===== src/rtl/rwt_adc_if_regs_if.sv =====
// rtl/rwt_adc_if_regs_if.sv - register request/ack bus between host and rwt_adc_if_regs
interface rwt_adc_if_regs_if;
  logic        up_wreq;
  logic [8:0]  up_waddr;
  logic [31:0] up_wdata;
  logic        up_wack;
  logic        up_rreq;
  logic [8:0]  up_raddr;
  logic [31:0] up_rdata;
  logic        up_rack;

  modport master (
    output up_wreq, up_waddr, up_wdata, up_rreq, up_raddr,
    input  up_wack, up_rdata, up_rack
  );

  modport slave (
    input  up_wreq, up_waddr, up_wdata, up_rreq, up_raddr,
    output up_wack, up_rdata, up_rack
  );
endinterface


===== src/rtl/rwt_adc_if_regs.sv =====
// rtl/rwt_adc_if_regs.sv - control/status register bank for the multi-channel ADC interface
module rwt_adc_if_regs #(
  parameter int          NUM_CHANNELS      = 4,
  parameter int          ESCAPE_WIDTH      = 64,
  parameter int          CNT_WIDTH         = 16,
  parameter logic [31:0] ESCAPE_RESET_WORD = 32'hAAAAAAAA
) (
  input  logic                    up_clk,
  input  logic                    up_rstn,
  rwt_adc_if_regs_if.slave        up_bus,
  input  logic [NUM_CHANNELS-1:0] ovf_pulse,
  output logic                    use_tags,
  output logic [NUM_CHANNELS-1:0] chan_mask,
  output logic [ESCAPE_WIDTH-1:0] tag_escape,
  output logic                    escape_update,
  output logic                    irq
);

  localparam int                    NW        = ESCAPE_WIDTH / 32;
  localparam logic [CNT_WIDTH-1:0]  CNT_MAX   = '1;
  localparam logic [ESCAPE_WIDTH-1:0] ESC_RESET = {NW{ESCAPE_RESET_WORD}};

  logic                                   wack_q, wack_d;
  logic                                   rack_q, rack_d;
  logic [31:0]                            rdata_q, rdata_d;
  logic                                   use_tags_q, use_tags_d;
  logic [NUM_CHANNELS-1:0]                chan_mask_q, chan_mask_d;
  logic [NUM_CHANNELS-1:0]                status_q, status_d;
  logic [NUM_CHANNELS-1:0]                irq_en_q, irq_en_d;
  logic [ESCAPE_WIDTH-1:0]                shadow_q, shadow_d;
  logic [ESCAPE_WIDTH-1:0]                tag_escape_q, tag_escape_d;
  logic                                   escape_update_q, escape_update_d;
  logic [NUM_CHANNELS-1:0][CNT_WIDTH-1:0] cnt_q, cnt_d;
  logic [NUM_CHANNELS-1:0]                status_clr;
  logic [31:0]                            rd_val;

  // Control, status, shadow/commit escape and handshake next-state decode
  always_comb begin
    wack_d          = up_bus.up_wreq;
    rack_d          = up_bus.up_rreq;
    use_tags_d      = use_tags_q;
    chan_mask_d     = chan_mask_q;
    irq_en_d        = irq_en_q;
    shadow_d        = shadow_q;
    tag_escape_d    = tag_escape_q;
    escape_update_d = 1'b0;
    status_clr      = '0;
    if (up_bus.up_wreq) begin
      if (up_bus.up_waddr == 9'h000) begin
        use_tags_d  = up_bus.up_wdata[0];
        chan_mask_d = up_bus.up_wdata[8 +: NUM_CHANNELS];
      end
      if (up_bus.up_waddr == 9'h001) status_clr = up_bus.up_wdata[NUM_CHANNELS-1:0];
      if (up_bus.up_waddr == 9'h002) irq_en_d = up_bus.up_wdata[NUM_CHANNELS-1:0];
      if (up_bus.up_waddr == 9'h003) begin
        tag_escape_d    = shadow_q;
        escape_update_d = 1'b1;
      end
      for (int k = 0; k < NW; k++) begin
        if (up_bus.up_waddr == 9'(8 + k)) shadow_d[ESCAPE_WIDTH-1-32*k -: 32] = up_bus.up_wdata;
      end
    end
    // A new overflow beats a same-cycle clear so no event is ever lost
    status_d = (status_q & ~status_clr) | ovf_pulse;
  end

  // Saturating per-channel overflow counters; a write clears, a coincident pulse counts as one
  always_comb begin
    cnt_d = cnt_q;
    for (int i = 0; i < NUM_CHANNELS; i++) begin
      if (up_bus.up_wreq && up_bus.up_waddr == 9'(32 + i)) begin
        cnt_d[i] = ovf_pulse[i] ? CNT_WIDTH'(1) : '0;
      end else if (ovf_pulse[i] && cnt_q[i] != CNT_MAX) begin
        cnt_d[i] = cnt_q[i] + CNT_WIDTH'(1);
      end
    end
  end

  // Read mux from current (pre-write) state; data is captured only on a read request
  always_comb begin
    rd_val = '0;
    if (up_bus.up_raddr == 9'h000) begin
      rd_val[0]                 = use_tags_q;
      rd_val[8 +: NUM_CHANNELS] = chan_mask_q;
    end
    if (up_bus.up_raddr == 9'h001) rd_val[NUM_CHANNELS-1:0] = status_q;
    if (up_bus.up_raddr == 9'h002) rd_val[NUM_CHANNELS-1:0] = irq_en_q;
    if (up_bus.up_raddr == 9'h004) rd_val = {8'(NUM_CHANNELS), 8'(NW), 16'h0002};
    for (int k = 0; k < NW; k++) begin
      if (up_bus.up_raddr == 9'(8 + k)) rd_val = shadow_q[ESCAPE_WIDTH-1-32*k -: 32];
    end
    for (int i = 0; i < NUM_CHANNELS; i++) begin
      if (up_bus.up_raddr == 9'(32 + i)) rd_val[CNT_WIDTH-1:0] = cnt_q[i];
    end
    rdata_d = up_bus.up_rreq ? rd_val : rdata_q;
  end

  // State registers; asynchronous reset drops pending acks and escape_update
  always_ff @(posedge up_clk or negedge up_rstn) begin
    if (!up_rstn) begin
      wack_q          <= 1'b0;
      rack_q          <= 1'b0;
      rdata_q         <= '0;
      use_tags_q      <= 1'b0;
      chan_mask_q     <= '1;
      status_q        <= '0;
      irq_en_q        <= '0;
      shadow_q        <= ESC_RESET;
      tag_escape_q    <= ESC_RESET;
      escape_update_q <= 1'b0;
      cnt_q           <= '0;
    end else begin
      wack_q          <= wack_d;
      rack_q          <= rack_d;
      rdata_q         <= rdata_d;
      use_tags_q      <= use_tags_d;
      chan_mask_q     <= chan_mask_d;
      status_q        <= status_d;
      irq_en_q        <= irq_en_d;
      shadow_q        <= shadow_d;
      tag_escape_q    <= tag_escape_d;
      escape_update_q <= escape_update_d;
      cnt_q           <= cnt_d;
    end
  end

  assign up_bus.up_wack  = wack_q;
  assign up_bus.up_rack  = rack_q;
  assign up_bus.up_rdata = rdata_q;
  assign use_tags        = use_tags_q;
  assign chan_mask       = chan_mask_q;
  assign tag_escape      = tag_escape_q;
  assign escape_update   = escape_update_q;
  assign irq             = |(status_q & irq_en_q);

endmodule

===== src/flat_wrapper.sv =====
// flat-port wrapper written by rule: the top's interface ports become plain ports
module rwt_adc_if_regs_flat 
#(
  parameter int          NUM_CHANNELS      = 4,
  parameter int          ESCAPE_WIDTH      = 64,
  parameter int          CNT_WIDTH         = 16,
  parameter logic [31:0] ESCAPE_RESET_WORD = 32'hAAAAAAAA
)
  (up_clk, up_rstn, ovf_pulse, use_tags, chan_mask, tag_escape, escape_update, irq, up_bus_up_wreq, up_bus_up_waddr, up_bus_up_wdata, up_bus_up_rreq, up_bus_up_raddr, up_bus_up_wack, up_bus_up_rdata, up_bus_up_rack);
  rwt_adc_if_regs_if up_bus_i ();
  input  logic up_clk;
  input  logic up_rstn;
  input  logic [NUM_CHANNELS-1:0] ovf_pulse;
  output logic use_tags;
  output logic [NUM_CHANNELS-1:0] chan_mask;
  output logic [ESCAPE_WIDTH-1:0] tag_escape;
  output logic escape_update;
  output logic irq;
  input wire logic [$bits(up_bus_i.up_wreq)-1:0] up_bus_up_wreq;
  input wire logic [$bits(up_bus_i.up_waddr)-1:0] up_bus_up_waddr;
  input wire logic [$bits(up_bus_i.up_wdata)-1:0] up_bus_up_wdata;
  input wire logic [$bits(up_bus_i.up_rreq)-1:0] up_bus_up_rreq;
  input wire logic [$bits(up_bus_i.up_raddr)-1:0] up_bus_up_raddr;
  output wire logic [$bits(up_bus_i.up_wack)-1:0] up_bus_up_wack;
  output wire logic [$bits(up_bus_i.up_rdata)-1:0] up_bus_up_rdata;
  output wire logic [$bits(up_bus_i.up_rack)-1:0] up_bus_up_rack;
  assign up_bus_i.up_wreq = up_bus_up_wreq;
  assign up_bus_i.up_waddr = up_bus_up_waddr;
  assign up_bus_i.up_wdata = up_bus_up_wdata;
  assign up_bus_i.up_rreq = up_bus_up_rreq;
  assign up_bus_i.up_raddr = up_bus_up_raddr;
  assign up_bus_up_wack = up_bus_i.up_wack;
  assign up_bus_up_rdata = up_bus_i.up_rdata;
  assign up_bus_up_rack = up_bus_i.up_rack;
  rwt_adc_if_regs #(.NUM_CHANNELS(NUM_CHANNELS), .ESCAPE_WIDTH(ESCAPE_WIDTH), .CNT_WIDTH(CNT_WIDTH), .ESCAPE_RESET_WORD(ESCAPE_RESET_WORD)) u_core (.up_clk(up_clk), .up_rstn(up_rstn), .up_bus(up_bus_i), .ovf_pulse(ovf_pulse), .use_tags(use_tags), .chan_mask(chan_mask), .tag_escape(tag_escape), .escape_update(escape_update), .irq(irq));
endmodule

===== config.mk =====
export PLATFORM = ihp-sg13g2
export DESIGN_NAME = rwt_adc_if_regs_flat
export DESIGN_NICKNAME = d
export VERILOG_FILES = /design/src/rtl/rwt_adc_if_regs_if.sv /design/src/rtl/rwt_adc_if_regs.sv /design/src/flat_wrapper.sv
export SDC_FILE = /design/constraint.sdc
export NUM_CORES = 1
export LEC_CHECK = 0
export BUFFER_PORTS_ARGS = -buffer_cell sg13g2_buf_2
export CORE_MARGIN = 25
export CORE_UTILIZATION = 59
export CTS_BUF_LIST = sg13g2_buf_4
export DETAILED_ROUTE_END_ITERATION = 10
export GPL_TIMING_DRIVEN = 0
export PLACE_DENSITY = 0.84
export SYNTH_ARGS = -nofsm -noshare
export SYNTH_HDL_FRONTEND = slang
export SYNTH_SLANG_ARGS = --single-unit

===== constraint.sdc =====
create_clock -name up_clk -period 1.9 [get_ports up_clk]
set_input_delay 0.475 -clock up_clk [delete_from_list [all_inputs] [get_ports up_clk]]
set_output_delay 0.475 -clock up_clk [all_outputs]
set_load 0.02 [all_outputs]

Word-level counts from Yosys, hierarchy flattened --
Cells that the tools add are included. W data, S select, Z words.
Operators by class: multiplexer cells 27, bitwise gates (word level) 4, reductions and logical operators 20, $add $sub $neg 4, equal/unequal tests 22
Operators by type and width (number):
- $mux W16 | 12
- $eq A9 B6 Y1 const B | 8
- $add A16 B1 Y16 const B | 4
- $mux W32 | 2
- $ne A16 B16 Y1 const B | 4
- $eq A9 B4 Y1 const B | 4
- $eq A9 B2 Y1 const B | 3
- $mux W27 | 1
- $mux W4 | 5
- $eq A9 B1 Y1 const B | 2
- $logic_not A9 Y1 | 2
- $reduce_and A2 Y1 | 5
- $eq A9 B3 Y1 const B | 1
- $and A4 B4 Y4 | 2
- $logic_and A1 B1 Y1 | 8
- $reduce_bool A2 Y1 | 4
- $mux W1 | 7
- $not A4 Y4 | 1
- $or A4 B4 Y4 | 1
- $reduce_or A4 Y1 | 1
Storage, ports and cells: word-level logic and storage cells 92, input bits 58, output and inout port bits 105, bits in registers 240

Longest topological paths before layout --
Gate-level depths: netlist of run 1.
depth in word-level cells 11, depth in mapped cells 8

Least setup slack after synthesis of run 1 --
No wires, ideal clock.
kind input to register, from input up_bus_up_raddr[0], to register u_core.rdata_q[0] (netlist: u_core.up_bus.up_rdata[0]), cell stages on the path 6, data arrival time 1.336 ns, required time 1.771 ns, path slack 0.434 ns, path through buf_2 > buf_2 > buf_1 > mux2_1 > a221oi_1 > a21oi_1
Between the ends: cells in the longest elaborated chain, start to end 11, elaborated cells on any way between the ends 20
Ends and longest elaborated chain:
- start, declared | line flat_wrapper.sv:23 | input wire logic [$bits(up_bus_i.up_raddr)-1:0] up_bus_up_raddr;
- $logic_not A9 Y1 | line rwt_adc_if_regs.sv:82 | if (up_bus.up_raddr == 9'h000) begin
- $mux W1 | line rwt_adc_if_regs.sv:82
- $mux W4 | line rwt_adc_if_regs.sv:86 | if (up_bus.up_raddr == 9'h001) rd_val[NUM_CHANNELS-1:0] = status_q;
- $mux W4 | line rwt_adc_if_regs.sv:87 | if (up_bus.up_raddr == 9'h002) rd_val[NUM_CHANNELS-1:0] = irq_en_q;
- $mux W27 | line rwt_adc_if_regs.sv:88 | if (up_bus.up_raddr == 9'h004) rd_val = {8'(NUM_CHANNELS), 8'(NW), 16'h0002};
- $mux W32 (2 in series) | line rwt_adc_if_regs.sv:90 | if (up_bus.up_raddr == 9'(8 + k)) rd_val = shadow_q[ESCAPE_WIDTH-1-32*k -: 32];
- $mux W16 (3 in series) | line rwt_adc_if_regs.sv:93 | if (up_bus.up_raddr == 9'(32 + i)) rd_val[CNT_WIDTH-1:0] = cnt_q[i];
- $mux W16 (*) | line rwt_adc_if_regs.sv:93
- end signal, assigned | line rwt_adc_if_regs.sv:115 | rdata_q <= rdata_d;
- end, declared | line rwt_adc_if_regs.sv:25 | logic [31:0] rdata_q, rdata_d;
Mark *: on every way between the ends. The rest lies on a longest branch, timed or not. A chain may end at the register's enable or synchronous reset.

Worst setup path in the final report of run 1 --
from input up_bus_up_raddr[0], to register u_core.rdata_q[17] (netlist: u_core.up_bus.up_rdata[17])
Between the ends: cells in the longest elaborated chain, start to end 4, elaborated cells on any way between the ends 6
Ends and longest elaborated chain (line):
- $eq A9 B3 Y1 | rwt_adc_if_regs.sv:88
- $mux W27 | rwt_adc_if_regs.sv:88
- $mux W32 | rwt_adc_if_regs.sv:90
- $mux W32 (*) | rwt_adc_if_regs.sv:90
Marked as above.

==> summary.md, run 1 <==
| Metric | Value |
|---|---|
| Slew @ Worst Pin | `0.474 ns` |
| Ports | `163` |
| # diodes | `0` |
| Max Fclk | `545 MHz` |
| CP top delay family | `buffers and inverters` |
| Clock buffer count from CTS | `50` |
| Register area share after synthesis | `56.1%` |
| Global placement routability congestion | `0.543` |
| Buffers & Inverters on Critical Path | `7` |
| FF+latch count, synth | `240` |
| Port bufs | `154` |
| Worst Skew | `0.0189 ns` |
| Tcrit/Tclk final | `96.6%` |
| WHS | `0.191 ns` |
| RSZ-0062 raised after global routing | `no` |
| Syn nets | `1138` |
| Worst skew pair latency | `0.39 ns` |
| Max-slew headroom | `81.1%` |
| Area grow syn2layout | `14.3%` |
| Synth cell types | `32` |
| Fill count | `1567` |
| Data arrival, critical path | `2.09 ns` |
| # Taps | `0` |
| Syn Std Cell Area | `20900 sq um` |
| Initial antenna violation count | `0` |
| Placed cells | `1320` |
| H-tree levels | `3` |
| CTS clock-pin slew for the worst setup and hold paths | `0.05 ns` |
| Clk buf depth | `3` |
| Final #Nets | `1431` |
| Final Hold Violating Endpoints | `0` |
| Core box area | `34800 sq um` |
| Routed Antenna Nets | `0` |
| First-iteration detailed-routing DRC count | `679` |
| Congestion Overflow GR | `0` |
| Root Buffer Master | `buf_4` |
| Residual DRC count | `0` |
| Largest net degree at the start of global routing | `9` |
| Vias/cell | `6.70` |
| Critical path's slowest cell | `buf_1` |
| Min Tclk post-route | `1.83 ns` |
| Total via count in the routed design | `9381` |
| Global-route usage over all layers | `11.0%` |
| First-pass GRT wire length | `72000 um` |
| Req. time, crit path | `2.15 ns` |
| CP Cell Sequence | `buf_2 -> buf_2 -> buf_1 -> buf_1 -> buf_2 -> buf_2 -> buf_1 -> o21ai_1 -> a21oi_1 -> a21oi_1` |
| CP max stage delay | `0.26 ns` |
| Worst Setup End Kind | `flop` |
| Clock power frac | `22.2%` |
| Max rail drop VDD | `0.00685 V` |
| Setup Viol. Count Final | `0` |
| Vias in the first global route | `9288` |
| Power Density | `452 nW/um^2` |
| DR WL Metal4 | `3170 um` |
| FF+latch area | `11800 sq um` |
| Routed Metal3 length | `20300 um` |
| Ys Warns | `1` |
| Syn Area/Cell | `19.4 sq um` |
| Comb power frac | `8.9%` |
| Share of layout cells above drive strength 1 | `18.0%` |
| Clock Sinks | `240` |
| Status | `completed` |
| Die width | `238 um` |
| Seq pwr share | `68.9%` |
| Static leakage | `818 nW` |
| Max-fanout violation count | `0` |
| CP max FO | `8` |
| Multi-input logic area | `7970 sq um` |
| WL/cell | `34.9 um` |
| Hold Path Class | `in2reg` |
| Sw power | `2.01 mW` |
| Die Area | `56800 sq um` |
| Sw Share | `18.6%` |
| DP HPWL | `39000 um` |
| Hold-fix buffer count after cts | `0` |
| Initial Util | `60.2%` |
| Metal2 WL | `25400 um` |
| Worst path most repeated cell | `buf_2` |
| Row count | `49` |
| Total wire length | `48800 um` |
| Worst setup SP type | `primary input` |
| Finished Layout Cells | `1400` |
| Die height | `238 um` |
| Setup CP Type | `in2reg` |
| Pint | `8.80 mW` |
| Post-Syn Instances | `1080` |
| CTS tree | `done` |
| Total Power | `10.8 mW` |
| Top_reg_cell synth | `dfrbpq_1` |
| Max Cap Viol | `0` |
| Pins Over Slew Limit | `0` |
| DRT Pass-1 Iters | `5` |
==> cell families after synthesis <==
family                    count (synthesis)  synth area share, %
AOI/OAI and AO/OA                       151                 6.81
and+or+nand+nor                         363                 15.5
xor gates and xnor gates                 27                 1.87
muxes                                   150                 13.9
buffers and inverters                   149                 5.81
DFF                                     240                 56.1
==> power groups by stage <==
| stage | sequential, mW | clock, mW | combinational, mW |
|---|---|---|---|
| after floorplan | 7.48 | 0 | 0.602 |
| after global placement | 7.57 | 0 | 0.872 |
| after detailed placement | 7.54 | 0 | 0.943 |
| after CTS | 7.45 | 2.37 | 0.954 |
| after global routing | 7.47 | 2.58 | 1.05 |
| final | 7.45 | 2.40 | 0.963 |
==> per-layer routing <==
layer	up-vias	track usage (%)	share of wire (%)
Metal5	-	0	0.043
Metal4	4	0.700	6.5
Metal3	409	16.2	42
Metal2	4456	28.6	52
Metal1	4512	-	-
==> through the flow <==
| stage | cell area, sq um | setup WS, ns | setup TNS (ns) | utilization, % |
|---|---|---|---|---|
| final | 23900 | 0.0651 | 0 | 68.9 |
| after global routing | 23900 | 0.00164 | 0 | 68.9 |
| after CTS | 23900 | 0.0532 | 0 | 68.9 |
| after detailed placement | 23000 | -0.618 | -36.14 | 66.1 |
| after global placement | 22300 | -1.73 | -390.90 | 64.3 |
| after floorplan | 20900 | 0.434 | 0 | - |
==> worst paths after layout <==
check                                                        from                                endpoint  slack [ns]  cells past startpoint
setup / recovery                               up_bus_up_raddr[0]  u_core.up_bus.up_rdata[17]$_DFFE_PN0P_        0.07                     10
hold / removal                                     up_bus_up_wreq         u_core.up_bus.up_wack$_DFF_PN0_        0.19                      1
setup reg to reg                     u_core.cnt_q[40]$_DFFE_PN0P_            u_core.cnt_q[36]$_DFFE_PN0P_        0.52                      7
hold reg to reg            u_core.up_bus.up_rdata[23]$_DFFE_PN0P_  u_core.up_bus.up_rdata[23]$_DFFE_PN0P_        0.30                      2
max in group asynchronous                                 up_rstn         u_core.shadow_q[22]$_DFFE_PN0P_        0.58                      5
min in group asynchronous                                 up_rstn            u_core.cnt_q[44]$_DFFE_PN0P_        0.65                      3
==> layout by cell type, fill, tap and decap left out, drive strengths merged, types with 5 or more instances in the layout <==
| cell | synthesis | layout |
|---|---|---|
| a22oi | 15 | 15 |
| nor2 | 98 | 98 |
| nor3 | 50 | 50 |
| and2 | 17 | 17 |
| mux4 | 9 | 9 |
| and4 | 7 | 7 |
| o21ai | 58 | 58 |
| and3 | 7 | 7 |
| nand3 | 49 | 49 |
| buf | 73 | 371 |
| nand2 | 50 | 50 |
| a21o | 5 | 5 |
| nand4 | 16 | 16 |
| nor2b | 29 | 29 |
| a21oi | 71 | 71 |
| nand2b | 21 | 21 |
| xnor2 | 27 | 27 |
| mux2 | 141 | 141 |
| or2 | 5 | 5 |
| nor4 | 9 | 9 |
| inv | 76 | 98 |
| dfrbpq | 240 | 240 |
==> area by class of cell <==
cell class | instances | area share, %
inverter | 76 | 1.73
buffer | 73 | 3.35
multi-input combinational | 691 | 33.3
clock buffer | 57 | 3.46
sequential | 240 | 49.1
clock inverter | 22 | 0.576
timing repair buffer | 241 | 8.51
==> synthesized netlist by cell type, drive strengths merged, types with 15 or more instances <==
library cell / n / area [sq um]
nand3: 49 / 445
a21oi: 71 / 644
mux2: 141 / 2560
dfrbpq: 240 / 11800
o21ai: 58 / 526
nor2: 98 / 722
nand2b: 21 / 191
nand2: 50 / 363
a22oi: 15 / 163
nor2b: 29 / 263
and2: 17 / 154
buf: 73 / 802
inv: 76 / 414
nand4: 16 / 174
nor3: 50 / 483
xnor2: 27 / 392
==> sequential cells by signal (all words and copies together) (netlist names), 4 cells and up <==
signal                  count
u_core.tag_escape          64
u_core.cnt_q               64
u_core.shadow_q            64
u_core.chan_mask            4
u_core.status_q             4
u_core.irq_en_q             4
u_core.up_bus.up_rdata     32
==> worst register-to-register path, stage by stage (launching register included) <==
cell	delay, ns
dfrbpq_1	0.24
nand4_1	0.23
nor3_1	0.15
buf_1	0.13
buf_1	0.18
nand3_1	0.12
a21oi_1	0.10
nor2b_1	0.11
==> what timing repair did <==
| item | 4_1_cts | 5_1_grt |
|---|---|---|
| setup buffers | 0 | 1 |
| pin swaps | 0 | 1 |
| resized for setup | 3 | 0 |
| setup endpoints to repair | 38 | 7 |
Power figures use the tool's default switching activity.
==> run 2: changes to the inputs <==
==> constraint.sdc (replaced) <==
create_clock -name up_clk -period 2 [get_ports up_clk]
set_input_delay 0.5 -clock up_clk [delete_from_list [all_inputs] [get_ports up_clk]]
set_output_delay 0.5 -clock up_clk [all_outputs]
set_load 0.02 [all_outputs]
==> summary.md, run 2 (synthesized netlist as in run 1, its figures left out) <==
| Metric | Value |
|---|---|
| CP Cell Sequence | `buf_2 -> nor2_2 -> nand4_1 -> nor2_2 -> nand3_1 -> buf_2 -> buf_16 -> buf_2 -> buf_16 -> buf_1 -> mux2_1` |
| Fill count | `1569` |
| Worst skew pair latency | `0.39 ns` |
| Setup CP Type | `in2reg` |
| Worst path most repeated cell | `buf_2` |
| H-tree levels | `3` |
| Clock Sinks | `240` |
| Commonest cells after routing, fill and taps aside | `dfrbpq_1, buf_2, mux2_1` |
| WL/cell | `34.9 um` |
| Worst setup path startpoint | `up_bus_up_waddr[8]` |
| Port bufs | `154` |
| Max-fanout violation count | `0` |
| Largest net degree at the start of global routing | `9` |
| First-pass GRT wire length | `72000 um` |
| Die height | `238 um` |
| DP HPWL | `39000 um` |
| Core box area | `34800 sq um` |
| # diodes | `0` |
| Residual DRC count | `0` |
| Buffers & Inverters on Critical Path | `6` |
| Final #Nets | `1431` |
| Die Area | `56800 sq um` |
| Final Hold Violating Endpoints | `0` |
| Util after Layout | `68.9%` |
| Pins Over Slew Limit | `0` |
| Root Buffer Master | `buf_4` |
| Worst setup SP type | `primary input` |
| Initial antenna violation count | `0` |
| Static leakage | `818 nW` |
| Max rail drop VDD | `0.00651 V` |
| Hold-fix buffer count after cts | `0` |
| Initial Util | `60.2%` |
| Clock buffer count from CTS | `50` |
| Max Cap Viol | `0` |
| Congestion Overflow GR | `0` |
| Routed Antenna Nets | `0` |
| Critical path's slowest cell | `buf_2` |
| Die width | `238 um` |
| Data arrival, critical path | `2.16 ns` |
| Tcrit/Tclk final | `94.9%` |
| Worst hold start | `up_bus_up_wreq` |
| Hold Path Class | `in2reg` |
| Clk buf depth | `3` |
| Vias/cell | `6.69` |
| Most common cell after layout, fill and taps aside | `dfrbpq_1` |
| Total via count in the routed design | `9364` |
| First-iteration detailed-routing DRC count | `685` |
| Ports | `163` |
| Status | `completed` |
| Setup Viol. Count Final | `0` |
| Global-route usage over all layers | `11.0%` |
| Global placement routability congestion | `0.543` |
| Max Fclk | `527 MHz` |
| Worst Skew | `0.0192 ns` |
| Req. time, crit path | `2.26 ns` |
| Slew @ Worst Pin | `0.474 ns` |
| # Taps | `0` |
| Final Instance Area | `23900 sq um` |
| CP top delay family | `buffers and inverters` |
| Finished Layout Cells | `1400` |
| CTS tree | `done` |
| Min Tclk post-route | `1.90 ns` |
| Area grow syn2layout | `14.3%` |
| Power Density | `429 nW/um^2` |
| CTS clock-pin slew for the worst setup and hold paths | `0.05 ns` |
| FF-to-FF Start | `u_core.cnt_q[41]$_DFFE_PN0P_` |
| Worst Setup End Kind | `flop` |
| DRT Pass-1 Iters | `5` |
| Min setup slack post-route | `0.102 ns` |
| Share of layout cells above drive strength 1 | `18.0%` |
| Place WS | `-0.543 ns` |
| RSZ-0062 raised after global routing | `no` |
| Vias in the first global route | `9284` |
| Max-slew headroom | `81.1%` |
| CP max stage delay | `0.22 ns` |
| CP max FO | `8` |
| Row count | `49` |
| Placed cells | `1320` |
| Post-place instance area | `23000 sq um` |
| Total wire length | `48800 um` |
run 2: cell count changes in the layout (fill, tap and decap cells not counted):
cell and delta:
buf_2 +1, buf_4 -1
run 2: routing by layer:
| layer | share of wire [%] | wire [um] | GRT usage [%] |
|---|---|---|---|
| Metal3 | 41 | 20200 | 16.2 |
| Metal4 | 6.7 | 3290 | 0.700 |
| Metal2 | 52 | 25200 | 28.6 |
| Metal5 | 0.14 | 70 | 0 |
run 2: metrics by stage:
step | hold WS, ns | total power, mW | TNS [ns]
after floorplan | 0.270 | 7.67 | 0
after global placement | 0.280 | 8.02 | -372.90
after detailed placement | 0.281 | 8.06 | -27.80
after CTS | 0.201 | 10.2 | 0
after global routing | 0.165 | 10.5 | 0
final | 0.216 | 10.3 | 0
run 2: power breakdown:
part / switching (mW) / internal [mW] / total, mW
clock: 1.19 / 1.09 / 2.28
sequential: 0.203 / 6.88 / 7.08
combinational: 0.516 / 0.399 / 0.915
run 2: final timing paths:
check	endpoint	depth (start not counted)	slack [ns]
max	u_core.tag_escape[56]$_DFFE_PN0P_	11	0.10
max reg2reg	u_core.cnt_q[36]$_DFFE_PN0P_	7	0.62
max in group asynchronous	u_core.shadow_q[22]$_DFFE_PN0P_	5	0.64
min in group asynchronous	u_core.cnt_q[44]$_DFFE_PN0P_	3	0.67
min reg2reg	u_core.up_bus.up_rdata[23]$_DFFE_PN0P_	2	0.30
min	u_core.up_bus.up_wack$_DFF_PN0_	1	0.22
run 2: cell type report:
| cell class | count | area, sq um | area share (%) |
|---|---|---|---|
| Timing Repair Buffer | 241 | 2030 | 8.49 |
| Sequential cell | 240 | 11800 | 49.1 |
| Clock buffer | 57 | 827 | 3.46 |
| Inverter | 76 | 414 | 1.73 |
| Buffer | 73 | 802 | 3.35 |
| Multi-Input combinational cell | 691 | 7970 | 33.3 |
| Clock inverter | 22 | 138 | 0.576 |
run 2: timing repair:
item	4_1_cts	5_1_grt
endpoints found under the setup margin	32	35
setup buffers	0	1
resized for setup	1	1
pin swaps	0	1
==> run 3: changes to the inputs <==
--- a/config.mk
+++ b/config.mk
@@ -5,13 +5,14 @@
 export SDC_FILE = /design/constraint.sdc
 export NUM_CORES = 1
 export LEC_CHECK = 0
+export ABC_CLOCK_PERIOD_IN_PS = 2000
 export BUFFER_PORTS_ARGS = -buffer_cell sg13g2_buf_2
 export CORE_MARGIN = 25
-export CORE_UTILIZATION = 59
+export CORE_UTILIZATION = 35
 export CTS_BUF_LIST = sg13g2_buf_4
 export DETAILED_ROUTE_END_ITERATION = 10
 export GPL_TIMING_DRIVEN = 0
-export PLACE_DENSITY = 0.84
+export PLACE_DENSITY = 0.54
 export SYNTH_ARGS = -nofsm -noshare
 export SYNTH_HDL_FRONTEND = slang
 export SYNTH_SLANG_ARGS = --single-unit
==> summary.md, run 3 (synthesized netlist as in run 1, its figures left out) <==
| Metric | Value |
|---|---|
| Status | `completed` |
| Residual DRC count | `0` |
| Worst Skew | `0.0215 ns` |
| Die Area | `86800 sq um` |
| Req. time, crit path | `2.27 ns` |
| Place WS | `-0.476 ns` |
| DP HPWL | `42600 um` |
| H-tree levels | `3` |
| Area grow syn2layout | `14.5%` |
| CP max FO | `8` |
| R2R setup slack | `0.67 ns` |
| Routed Antenna Nets | `0` |
| Die height | `295 um` |
| DRT Pass-1 Iters | `4` |
| Data arrival, critical path | `2.13 ns` |
| Final Hold Violating Endpoints | `0` |
| Vias/cell | `6.37` |
| Max rail drop VDD | `0.00356 V` |
| Max-fanout violation count | `0` |
| WL/cell | `37.5 um` |
| Initial antenna violation count | `1` |
| Congestion Overflow GR | `0` |
| Core box area | `59000 sq um` |
| CTS tree | `done` |
| Finished Layout Cells | `1406` |
| Tcrit/Tclk final | `93.1%` |
| Vias in the first global route | `9217` |
| Min setup slack post-route | `0.138 ns` |
| Ports | `163` |
| Setup Viol. Count Final | `0` |
| Power Density | `431 nW/um^2` |
| Postcts setup bufs | `0` |
| Total negative slack | `0 ns` |
| Setup CP Type | `in2reg` |
| Largest net degree at the start of global routing | `9` |
| Total via count in the routed design | `8953` |
| First-pass GRT wire length | `75300 um` |
| Total Power | `10.3 mW` |
| Max-slew headroom | `81.0%` |
| Hold-fix buffer count after cts | `0` |
| Worst Setup End Kind | `flop` |
| Clk buf depth | `3` |
| CP max stage delay | `0.22 ns` |
| First-iteration detailed-routing DRC count | `598` |
| # diodes | `0` |
| Worst path most repeated cell | `buf_2` |
| Total wire length | `52800 um` |
| CP top delay family | `buffers and inverters` |
| Clock Sinks | `240` |
| Global placement routability congestion | `0.511` |
| Slew @ Worst Pin | `0.477 ns` |
| Row count | `64` |
| Min Tclk post-route | `1.86 ns` |
| Clock buffer count from CTS | `51` |
| # Taps | `0` |
| Share of layout cells above drive strength 1 | `18.0%` |
| Buffers & Inverters on Critical Path | `6` |
| Most common cell after layout, fill and taps aside | `dfrbpq_1` |
| Max Fclk | `537 MHz` |
| Pins Over Slew Limit | `0` |
| Commonest cells after routing, fill and taps aside | `dfrbpq_1, buf_2, mux2_1` |
| Placed cells | `1323` |
| RSZ-0062 raised after global routing | `no` |
| Static leakage | `2300 nW` |
| Worst skew pair latency | `0.41 ns` |
| CP Cell Sequence | `buf_2 -> nor2_2 -> nand4_1 -> nor2_2 -> nand3_1 -> buf_2 -> buf_16 -> buf_2 -> buf_16 -> buf_1 -> mux2_1` |
| Die width | `295 um` |
| Max Cap Viol | `0` |
| Root Buffer Master | `buf_4` |
| Initial Util | `35.5%` |
| Global-route usage over all layers | `7.85%` |
| Worst setup SP type | `primary input` |
| Port bufs | `154` |
| Critical path's slowest cell | `nand4_1` |
| Hold Path Class | `in2reg` |
| Final #Nets | `1434` |
| Post-place instance area | `23000 sq um` |
| Final Instance Area | `24000 sq um` |
| CTS clock-pin slew for the worst setup and hold paths | `0.05 ns` |
==> run 3: cell count changes in the layout (fill, tap and decap cells not counted), sizes merged <==
cell	before	now
inv	98	102
buf	371	373
==> run 3: path summary, 6_finish.rpt <==
kind	from	endpoint	cells past startpoint
min in group asynchronous	up_rstn	u_core.cnt_q[42]$_DFFE_PN0P_	3
min reg2reg	u_core.up_bus.up_rdata[19]$_DFFE_PN0P_	u_core.up_bus.up_rdata[19]$_DFFE_PN0P_	2
min	up_bus_up_wreq	u_core.up_bus.up_wack$_DFF_PN0_	1
max	up_bus_up_waddr[6]	u_core.tag_escape[24]$_DFFE_PN0P_	11
max in group asynchronous	up_rstn	u_core.shadow_q[31]$_DFFE_PN1P_	5
max reg2reg	u_core.cnt_q[50]$_DFFE_PN0P_	u_core.cnt_q[62]$_DFFE_PN0P_	6
==> run 3: stage by stage <==
stage               util [%]  hold slack [ns]
floorplan                  -            0.270
global placement        37.9            0.281
detailed placement      39.0            0.282
CTS                     40.6            0.183
global route            40.6            0.149
finish                  40.6            0.207
==> run 3: final cells by class <==
cell class | count | area (sq um)
clock inverters | 26 | 156
flip-flops and latches | 240 | 11800
fillers | 3618 | 35000
repair buffers | 243 | 2050
clock buffers | 57 | 827
plain buffers | 73 | 802
inverters | 76 | 414
multi-input cells | 691 | 7970
==> run 3: what timing repair did <==
| item | in CTS | in global routing |
|---|---|---|
| endpoints found under the hold margin | 0 | 0 |
| gates cloned | 0 | 0 |
| pin swaps | 0 | 0 |
| gates resized for setup | 1 | 2 |
| endpoints found under the setup margin | 24 | 12 |
==> run 3: routing by layer <==
layer,GRT usage (%),wire length (um),up-vias
Metal4,0.429,1450,0
Metal2,20.1,28900,4247
Metal1,-,-,4527
Metal3,11.8,22400,179
Metal5,0,0,-
==> run 3: power by group <==
group          switching [mW]  internal, mW
registers               0.205          6.88
clock network            1.24          1.09
logic                   0.512         0.400
==> run 3: worst reg2reg max path: cells and delay by family (launching register included) <==
family	cells	stage delay [ns]
buffers and inverters	1	0.14
flip-flops	1	0.25
multiplexers	1	0.20
AND/OR/NAND/NOR	4	0.62
